==> config.mk <==
export PLATFORM = asap7
export DESIGN_NAME = fetch_unit
export DESIGN_NICKNAME = d
export VERILOG_FILES = /design/src/rtl/fetch_unit.sv
export SDC_FILE = /design/constraint.sdc
export NUM_CORES = 1
export LEC_CHECK = 0
export ABC_CLOCK_PERIOD_IN_PS = 330
export BUFFER_PORTS_ARGS = -buffer_cell BUFx2_ASAP7_75t_R
export CAP_MARGIN = 20
export CORE_UTILIZATION = 45
export CORNER = BC
export DETAILED_ROUTE_END_ITERATION = 7
export PLACE_DENSITY = 0.73
export SYNTH_ARGS = -nofsm -noshare
export SYNTH_HDL_FRONTEND = slang
export SYNTH_SLANG_ARGS = --single-unit
==> constraint.sdc <==
# times in ps, capacitances in fF
create_clock -name clk -period 330 [get_ports clk]
set_clock_uncertainty 5 [all_clocks]
set_input_delay 49.5 -clock clk [delete_from_list [all_inputs] [get_ports clk]]
set_output_delay 49.5 -clock clk [all_outputs]
set_load 0.5 [all_outputs]
==> src/rtl/fetch_unit.sv <==
// Instruction-fetch stage: owns the PC, drives the zero-latency instruction memory,
// and holds one fetched instruction in the IR for the decoder.
module fetch_unit #(
  parameter logic [15:0] RESET_PC = 16'h0000,
  parameter logic [5:0]  J_OPCODE = 6'b000010
) (
  input  logic        clk,
  input  logic        rst_n,
  output logic [15:0] imem_addr,
  input  logic [15:0] imem_com,
  input  logic        redirect_valid,
  input  logic [15:0] redirect_pc,
  input  logic        halt_req,
  output logic        dec_valid,
  input  logic        dec_ready,
  output logic [15:0] dec_com,
  output logic [15:0] dec_pc,
  output logic [15:0] dec_pc_plus1,
  output logic        halted,
  output logic [15:0] fetch_count
);

  // Decoder handshake: an IR transfer happens on a clock where dec_valid && dec_ready;
  // dec_com/dec_pc/dec_pc_plus1 stay stable while dec_valid is high and dec_ready is low.
  typedef enum logic [1:0] {BOOT, RUN, HALT} state_t;

  state_t      state, state_nxt;
  logic [15:0] pc, pc_nxt, pc_plus1;
  logic        load, is_jump, dec_valid_nxt;

  assign imem_addr = pc;
  assign pc_plus1  = pc + 16'd1;
  assign is_jump   = (imem_com[15:10] == J_OPCODE);
  assign load      = (state == RUN) && !halt_req && !redirect_valid && (!dec_valid || dec_ready);

  always_comb begin
    state_nxt = state;
    case (state)
      BOOT:    state_nxt = halt_req ? HALT : RUN;
      RUN:     state_nxt = halt_req ? HALT : RUN;
      HALT:    state_nxt = halt_req ? HALT : RUN;
      default: state_nxt = BOOT;
    endcase
  end

  // Redirect wins over everything; J resolves in-place so decode sees no bubble.
  always_comb begin
    pc_nxt = pc;
    if (state != BOOT) begin
      if (redirect_valid)
        pc_nxt = redirect_pc;
      else if (load && is_jump)
        pc_nxt = {pc_plus1[15:10], imem_com[9:0]};
      else if (load)
        pc_nxt = pc_plus1;
    end
  end

  always_comb begin
    dec_valid_nxt = dec_valid;
    if (redirect_valid)
      dec_valid_nxt = 1'b0;
    else if (load)
      dec_valid_nxt = 1'b1;
    else if (dec_valid && dec_ready)
      dec_valid_nxt = 1'b0;
  end

  always_ff @(posedge clk or negedge rst_n) begin
    if (!rst_n) begin
      state        <= BOOT;
      pc           <= RESET_PC;
      dec_valid    <= 1'b0;
      dec_com      <= 16'h0000;
      dec_pc       <= 16'h0000;
      dec_pc_plus1 <= 16'h0000;
      fetch_count  <= 16'h0000;
      halted       <= 1'b0;
    end else begin
      state     <= state_nxt;
      pc        <= pc_nxt;
      dec_valid <= dec_valid_nxt;
      halted    <= (state_nxt == HALT) && !dec_valid_nxt;
      if (load) begin
        dec_com      <= imem_com;
        dec_pc       <= pc;
        dec_pc_plus1 <= pc_plus1;
        fetch_count  <= fetch_count + 16'd1;
      end
    end
  end

endmodule

==> results of run 1 <==
metal layers:
layer | vias up | GRT usage
M7 | - | 0
M6 | 0 | 0
M5 | 2 | 0.04009
M4 | 92 | 0.03043
M3 | 361 | 0.1593
M2 | 2585 | 0.2061
M1 | 1741 | -
cells in the mapped netlist (4+ instances only):
cell and number:
OR3x1 22, AND3x1 5, OR5x1 4, BUFx3 4, NAND2x1 22, OR4x1 9, AOI21x1 8, OAI21x1 7
INVx1 93, XNOR2x2 20, AND2x2 36, BUFx2 19, NOR2x1 7, OA21x2 38, AO21x1 38, DFFASRHQNx1 84
OR2x2 7, OA211x2 6, AOI211x1 5
flip-flops by register name, indices dropped and copies added, names as in the netlist:
signal	flops
fetch_count	16
dec_pc	16
dec_com	16
dec_pc_plus1	16
state	2
dec_valid	1
halted	1
imem_addr	16
power by group:
part / switching (mW) / total (mW) / internal (mW)
logic: 0.171 / 0.406 / 0.234
registers: 0.0739 / 0.536 / 0.462
clock network: 0.134 / 0.249 / 0.115
stage by stage:
step | setup WS [ps] | cell area, µm² | utilization | hold WS (ps)
detailed placement | 68.09 | 77.90 | 0.5495 | 34.01
floorplan | 118.6 | 68.03 | - | 27.60
global route | 64.72 | 79.65 | 0.5618 | 3.477
CTS | 75.10 | 79.65 | 0.5618 | 4.748
finish | 68.37 | 79.65 | 0.5618 | 6.487
global placement | 71.15 | 77.90 | 0.5495 | 33.40
cells by family (layout without fill, tap and decap cells):
group                  count (synthesis)  after routing  synth area share
AND/OR/NAND/NOR                      117            117            0.1671
flip-flops                            84             84            0.4945
AO/OA/AOI/OAI                        111            111            0.1832
other                                  1             84         0.0006792
buffers and inverters                119            233           0.09690
XOR/XNOR                              23             23           0.05773
area by class of cell:
type / instances / area, µm²
clock buffer: 13 / 1.516
sequential: 84 / 31.84
fill: 780 / 62.13
inverter: 93 / 4.068
timing repair buffer: 124 / 9.302
multi-input combinational: 251 / 26.45
tie: 84 / 3.674
tap: 88 / 2.566
clock inverter: 3 / 0.2333
worst min-delay path by stage:
stage	end	slack, ps	depth (start not counted)	startpoint
finish	state[1]	6	2	halt_req
global route	state[1]	3	2	halt_req
CTS	state[1]	5	2	halt_req
detailed placement	dec_pc_plus1[0]	34	1	dec_pc_plus1[0]
global placement	dec_pc_plus1[0]	33	1	dec_pc_plus1[0]
floorplan	dec_com[0]	28	0	rst_n
critical path: cells and delay by family, from the launching register on:
kind	cells	cell delay, ps
buffers and inverters	2	47
AO/OA/AOI/OAI	2	36
AND/OR/NAND/NOR	2	86
flip-flops	1	58
==> summary.md, run 1 <==
| Metric | Value |
|---|---|
| Setup bufs post-CTS | 0 |
| Worst path max stage delay | 59 ps |
| # rows | 44 |
| Residual DRC count | 0 |
| # clock sinks | 84 |
| Crit path capture type | flip-flop |
| Number of placed instances, taps included | 724 |
| R2r setup slk | 68 ps |
| Worst-skew pair later-pin latency | 48 ps |
| Initial Util | 0.4542 |
| Die width | 13.96 µm |
| Area added between synthesis and finish | 23.68% |
| Die Y | 13.96 µm |
| DRT antenna net count | 0 |
| Rel. slew slack | 0.5885 |
| Wl on M2 | 510 µm |
| Clock root cell | BUFx4 |
| Detailed-route wire length | 1387 µm |
| Avg Cell Area, Syn | 0.1415 µm² |
| Max_cap viols | 0 |
| Reg2reg end | imem_addr[8] |
| # setup viols final | 0 |
| Share of cells above drive strength 1 | 0.3880 |
| Maximum clock insertion buffer count | 2 |
| Synth area leader | DFFASRHQNx1 |
| Critical path type | reg -> reg |
| Static Leak | 38.18 nW |
| F_max | 3.822 GHz |
| Vias in the first global route | 4326 |
| Routed WL per cell | 1.874 µm |
| Dominant synthesized flop cell | DFFASRHQNx1 |
| First-pass GRT wire length | 2169 µm |
| Sequential cell area fraction in the yosys report | 0.4945 |
| M4 Routed Length | 162 µm |
| Fin crit share | 0.7928 |
| Port buffer count | 118 |
| Most frequent cells in the layout | 119 x BUFx2, 93 x INVx1, 84 x DFFASRHQNx1, 84 x TIEHIx1 |
| Core box area | 141.8 µm² |
| M3 routed WL | 635 µm |
| Critical-path cell list | INVx1, OR5x1, BUFx6f, OR3x1, OA211x2, AOI21x1 |
| DP Wirelength | 1015 µm |
| Arrival time worst endpoint | 291 ps |
| Largest net degree at the start of global routing | 85 |
| Finished Layout Cells | 740 |
| Worst Setup SP | state[1] |
| Vias post-DR | 4781 |
| Unrepaired setup endpoints after global routing | false |
| Critical Path RT | 360 ps |
| Critical path endpoint | imem_addr[8] |
| Setup_tns | 0 ps |
| R2R depth | 6 |
| TritonCTS clock tree | done |
| Worst slew pin tran | 131.7 ps |
| Nets | 684 |
| Synthesized area | 64.40 µm² |
| # resized after CTS | 0 |
| GRT Overall Usage | 0.08805 |
| Die area | 194.9 µm² |
| Via density | 6.461 |
| Final hold vios | 0 |
| Worst hold-check path type | in -> reg |
| Pwr/cell area | 14950 nW/µm² |
| Post-Syn Instances | 455 |
| Slew Limit Fails | 0 |
| Flops & latches, synth | 84 |
| Worst vdd ir | 3.001 mV |
| Num CTS Buffers | 9 |
| Commonest non-fill, non-tap cell in the layout | BUFx2 |
| DR iter-0 viols | 100 |
| Yosys top cell area share | 0.4945 |
| Max H-tree Level | 3 |
| Final worst path period need | 261.6 ps |
| GRT overflow | 0 |
| Ys Warns | 1 |
| Clock transition at path regs | 20 ps |
| I/O pin total | 119 |
| Async S/R FF share, synth | 1.000 |
| TritonRoute pass-1 iters | 3 |
| Outcome | completed |
| ANT cells | 0 |
| Unique masters post-synth | 29 |
| Worst r2r src | state[1] |
| GP Congestion | 0.5353 |
| # hold bufs at CTS | 0 |
| Worst Path Max Fanout | 34 |
| CP Launch Type | flip-flop |
| Dominant cells by area after synthesis | DFFASRHQNx1 49%, INVx1 6.3%, OA21x2 6.0% |
| CP max-delay cell | OR5x1 |
| Pwr Total | 1.191 mW |
Power figures use the tool's default switching activity.
==> run 2, diff against run 1 <==
ABC_CLOCK_PERIOD_IN_PS = 261   (was 330)
clock period = 261 ps   (was 330 ps; I/O delays follow)
==> summary.md, run 2 (same netlist as run 1, synthesis figures left out) <==
| Metric | Value |
|---|---|
| Max H-tree Level | 3 |
| Max_cap viols | 0 |
| Clock transition at path regs | 18 ps |
| Vias in the first global route | 4544 |
| DP Wirelength | 1072 µm |
| Internal power | 1.060 mW |
| Gate power share | 0.344 |
| CP Launch Type | flip-flop |
| Worst-skew pair later-pin latency | 47 ps |
| Die width | 13.96 µm |
| Routed WL per cell | 1.869 µm |
| Cell Area, Placed | 78.19 µm² |
| Fin crit share | 0.9246 |
| Post-layout util | 0.5669 |
| Core box area | 141.8 µm² |
| ANT cells | 0 |
| Slew Limit Fails | 0 |
| GRT Overall Usage | 0.08897 |
| Switch share | 0.3064 |
| Die Y | 13.96 µm |
| M4 Routed Length | 136 µm |
| Wl on M2 | 517 µm |
| Port buffer count | 118 |
| Num CTS Buffers | 9 |
| Final Instance Area | 80.38 µm² |
| Clock root cell | BUFx4 |
| Critical path endpoint | imem_addr[8] |
| Die area | 194.9 µm² |
| Post-place setup slack | 26.66 ps |
| Reg2reg end | imem_addr[8] |
| # clock sinks | 84 |
| TritonCTS clock tree | done |
| Final worst path period need | 241.3 ps |
| Critical Path RT | 290 ps |
| Residual DRC count | 0 |
| Rel. slew slack | 0.6447 |
| # rows | 44 |
| I/O pin total | 119 |
| Net Switching | 0.4682 mW |
| Most frequent cells in the layout | 125 x BUFx2, 93 x INVx1, 84 x DFFASRHQNx1, 84 x TIEHIx1 |
| Arrival time worst endpoint | 271 ps |
| Initial Util | 0.4542 |
| Crit path capture type | flip-flop |
| R2R depth | 6 |
| DR iter-0 viols | 80 |
| Worst Setup SP | state[1] |
| Worst Path Max Fanout | 41 |
| Hold path startpoint | imem_com[4] |
| Final hold vios | 0 |
| Worst slew pin tran | 113.7 ps |
| Commonest non-fill, non-tap cell in the layout | BUFx2 |
| Finished Layout Cells | 748 |
| First-pass GRT wire length | 2210 µm |
| # setup viols final | 0 |
| R2r setup slk | 20 ps |
| Number of placed instances, taps included | 728 |
| Unrepaired setup endpoints after global routing | false |
| Via density | 6.353 |
| Maximum clock insertion buffer count | 2 |
| Detailed-route wire length | 1398 µm |
| Outcome | completed |
| Setup_tns | 0 ps |
| Static Leak | 38.70 nW |
| Clock share of power | 0.215 |
| Nets | 692 |
| Flop pwr share | 0.440 |
| F_max | 4.144 GHz |
| Worst r2r src | state[1] |
| GRT overflow | 0 |
| Worst hold-check path type | in -> reg |
| TritonRoute pass-1 iters | 4 |
| M3 routed WL | 665 µm |
| Worst vdd ir | 3.835 mV |
| Critical path type | reg -> reg |
| Pwr/cell area | 19010 nW/µm² |
| Vias post-DR | 4752 |
| Largest net degree at the start of global routing | 42 |
| DRT antenna net count | 0 |
| Share of cells above drive strength 1 | 0.3955 |
| GP Congestion | 0.5596 |
| Final worst slack | 19.68 ps |
| Area added between synthesis and finish | 24.81% |
run 2: layer usage:
metal / part of all wire / track usage / vias to the layer above
M4: 0.097 / 0.02717 / 86
M2: 0.37 / 0.1985 / 2578
M5: 0.057 / 0.04095 / 0
M1: - / - / 1757
M6: 0 / 0 / 0
M7: 0 / 0 / -
M3: 0.48 / 0.1714 / 331
run 2: how the worst min path moves through the flow:
| stage | slack (ps) | cells after the start | to |
|---|---|---|---|
| after floorplan | 17 | 0 | dec_com[0] |
| after global placement | 33 | 1 | dec_pc_plus1[0] |
| after detailed placement | 34 | 1 | dec_pc_plus1[0] |
| after CTS | 3 | 3 | imem_addr[4] |
| after global routing | 2 | 3 | imem_addr[4] |
| final | 4 | 3 | imem_addr[4] |
run 2: critical path, cell delays in order, from the launching register on:
cell and delay [ps]:
DFFASRHQNx1 58, INVx1 15, OR5x1 46, BUFx6f 30
OR3x1 27, OA211x2 28, AOI21x1 9
run 2: cell type report:
cell class | instances | area (µm²)
sequential | 84 | 31.84
timing repair buffer | 132 | 9.885
clock buffer | 16 | 1.895
fill | 773 | 61.40
inverter | 93 | 4.068
tap | 88 | 2.566
multi-input combinational | 251 | 26.45
tie | 84 | 3.674
run 2: per-stage QoR:
stage | hold slack (ps) | power (mW)
after floorplan | 17.25 | 1.018
after global placement | 33.28 | 1.205
after detailed placement | 33.88 | 1.212
after CTS | 3.099 | 1.538
after global routing | 2.357 | 1.582
final | 4.350 | 1.528
run 2: power by group through the flow:
stage	combinational, mW	sequential [mW]	clock, mW
after floorplan	0.357	0.660	0
after global placement	0.522	0.683	0
after detailed placement	0.528	0.685	0
after CTS	0.531	0.673	0.334
after global routing	0.555	0.679	0.347
final	0.526	0.673	0.329
run 2: what timing repair did:
action / in CTS / in global routing
gates resized for setup: 0 / 0
hold buffers: 4 / 0
hold endpoints to repair: 9 / 0
setup buffers: 0 / 0
==> run 3, diff against run 2 <==
CORE_ASPECT_RATIO = 1.1   (was default)
CORE_UTILIZATION = 25   (was 45)
PLACE_DENSITY = 0.48   (was 0.73)
==> summary.md, run 3 (same netlist as run 1, synthesis figures left out) <==
| Metric | Value |
|---|---|
| Critical Path RT | 292 ps |
| Worst hold-check path type | in -> reg |
| Detailed-route wire length | 1604 µm |
| Via density | 6.085 |
| Maximum clock insertion buffer count | 2 |
| Die width | 17.30 µm |
| Flop pwr share | 0.432 |
| # rows | 62 |
| Finished Layout Cells | 784 |
| Multi-input logic area | 26.45 µm² |
| Initial Util | 0.2526 |
| Most frequent cells in the layout | 121 x BUFx2, 93 x INVx1, 84 x DFFASRHQNx1, 84 x TIEHIx1 |
| Switch share | 0.3140 |
| Clock transition at path regs | 20 ps |
| Hold Path End | imem_addr[4] |
| I/O pin total | 119 |
| Min Hold Slack | 3.321 ps |
| Worst vdd ir | 4.458 mV |
| Largest net degree at the start of global routing | 38 |
| TritonRoute pass-1 iters | 3 |
| R2r setup slk | 30 ps |
| Number of placed instances, taps included | 766 |
| Final hold vios | 0 |
| Worst hold stages | 3 |
| Die area | 325.8 µm² |
| FF+latch area | 31.84 µm² |
| Final worst path period need | 231.4 ps |
| Core box area | 254.9 µm² |
| Vias post-DR | 4771 |
| Clock root cell | BUFx4 |
| Port buffer count | 118 |
| Unrepaired setup endpoints after global routing | false |
| First-pass GRT wire length | 2457 µm |
| GRT overflow | 0 |
| ANT cells | 0 |
| GP Congestion | 0.5120 |
| Max H-tree Level | 3 |
| Post-layout util | 0.3201 |
| Vias in the first global route | 4548 |
| Outcome | completed |
| Fin crit share | 0.8866 |
| Die Y | 18.83 µm |
| Worst r2r src | dec_valid |
| M4 Routed Length | 103 µm |
| M3 routed WL | 757 µm |
| Wl on M2 | 666 µm |
| # fillers | 1278 |
| R2R depth | 6 |
| # clock sinks | 84 |
| # setup viols final | 0 |
| Setup_tns | 0 ps |
| DR iter-0 viols | 81 |
| Pwr Total | 1.554 mW |
| Nets | 693 |
| Worst Path Max Fanout | 10 |
| Crit path capture type | flip-flop |
| Static Leak | 38.97 nW |
| Commonest non-fill, non-tap cell in the layout | BUFx2 |
| Gate power share | 0.339 |
| CP Launch Type | flip-flop |
| Residual DRC count | 0 |
| DRT antenna net count | 0 |
| Reg2reg end | fetch_count[5] |
| Max_cap viols | 0 |
| F_max | 4.321 GHz |
| Worst slew pin tran | 118.7 ps |
| Rel. slew slack | 0.6291 |
| Area added between synthesis and finish | 26.69% |
| Hold path startpoint | imem_com[4] |
| Clock share of power | 0.229 |
| Routed WL per cell | 2.046 µm |
| Slew Limit Fails | 0 |
| Critical path type | reg -> reg |
| DP Wirelength | 1222 µm |
| GRT Overall Usage | 0.06013 |
| Worst-skew pair later-pin latency | 49 ps |
| # resized after CTS | 0 |
| Setup bufs post-CTS | 0 |
| # hold bufs at CTS | 3 |
| Num CTS Buffers | 9 |
| Share of cells above drive strength 1 | 0.3955 |
| Arrival time worst endpoint | 262 ps |
| Pwr/cell area | 19050 nW/µm² |
| TritonCTS clock tree | done |
| Internal power | 1.066 mW |
| Net Switching | 0.4880 mW |
[run 3: metrics by stage]
stage | setup WS, ps | area (µm²)
final | 29.60 | 81.59
after global routing | 23.73 | 81.59
after CTS | 29.71 | 81.59
after detailed placement | 28.42 | 79.42
after global placement | 30.37 | 79.42
after floorplan | 49.61 | 68.03
[run 3: layer usage]
layer  part of all wire  global-route usage  vias up
M6                    0                   0        0
M3                 0.47              0.1138      249
M2                 0.42              0.1365     2674
M1                    -                   -     1759
M7                    0                   0        -
M5                0.048             0.02602        0
M4                0.064             0.01961       89
[run 3: worst max-delay path: stages, from the launching register on]
cell and delay [ps]:
DFFASRHQNx1 50, NOR2x1 12, OR5x1 42, BUFx3 24
OR4x1 36, OR3x1 26, XNOR2x2 22
[run 3: worst max-delay path by stage]
stage	start	endpoint	slack, ps	depth (start not counted)
after CTS	dec_valid	fetch_count[5]	30	6
after global routing	dec_valid	fetch_count[5]	24	6
after detailed placement	dec_ready	fetch_count[5]	28	7
after floorplan	state[0]	fetch_count[0]	50	6
after global placement	dec_ready	fetch_count[5]	30	7
final	dec_valid	fetch_count[5]	30	6
[run 3: power by group through the flow]
stage / clock network [mW] / logic (mW) / registers [mW]
finish: 0.355 / 0.527 / 0.672
global route: 0.374 / 0.560 / 0.680
CTS: 0.362 / 0.535 / 0.673
detailed placement: 0 / 0.532 / 0.686
global placement: 0 / 0.530 / 0.686
floorplan: 0 / 0.357 / 0.660
[run 3: layout make-up]
class,count,area share
Clock buffer,13,0.02198
Tap cell,124,0.04432
Clock inverter,2,0.001966
Tie cell,84,0.04503
Timing Repair Buffer,133,0.1224
Sequential cell,84,0.3903
Inverter,93,0.04986
Multi-Input combinational cell,251,0.3242
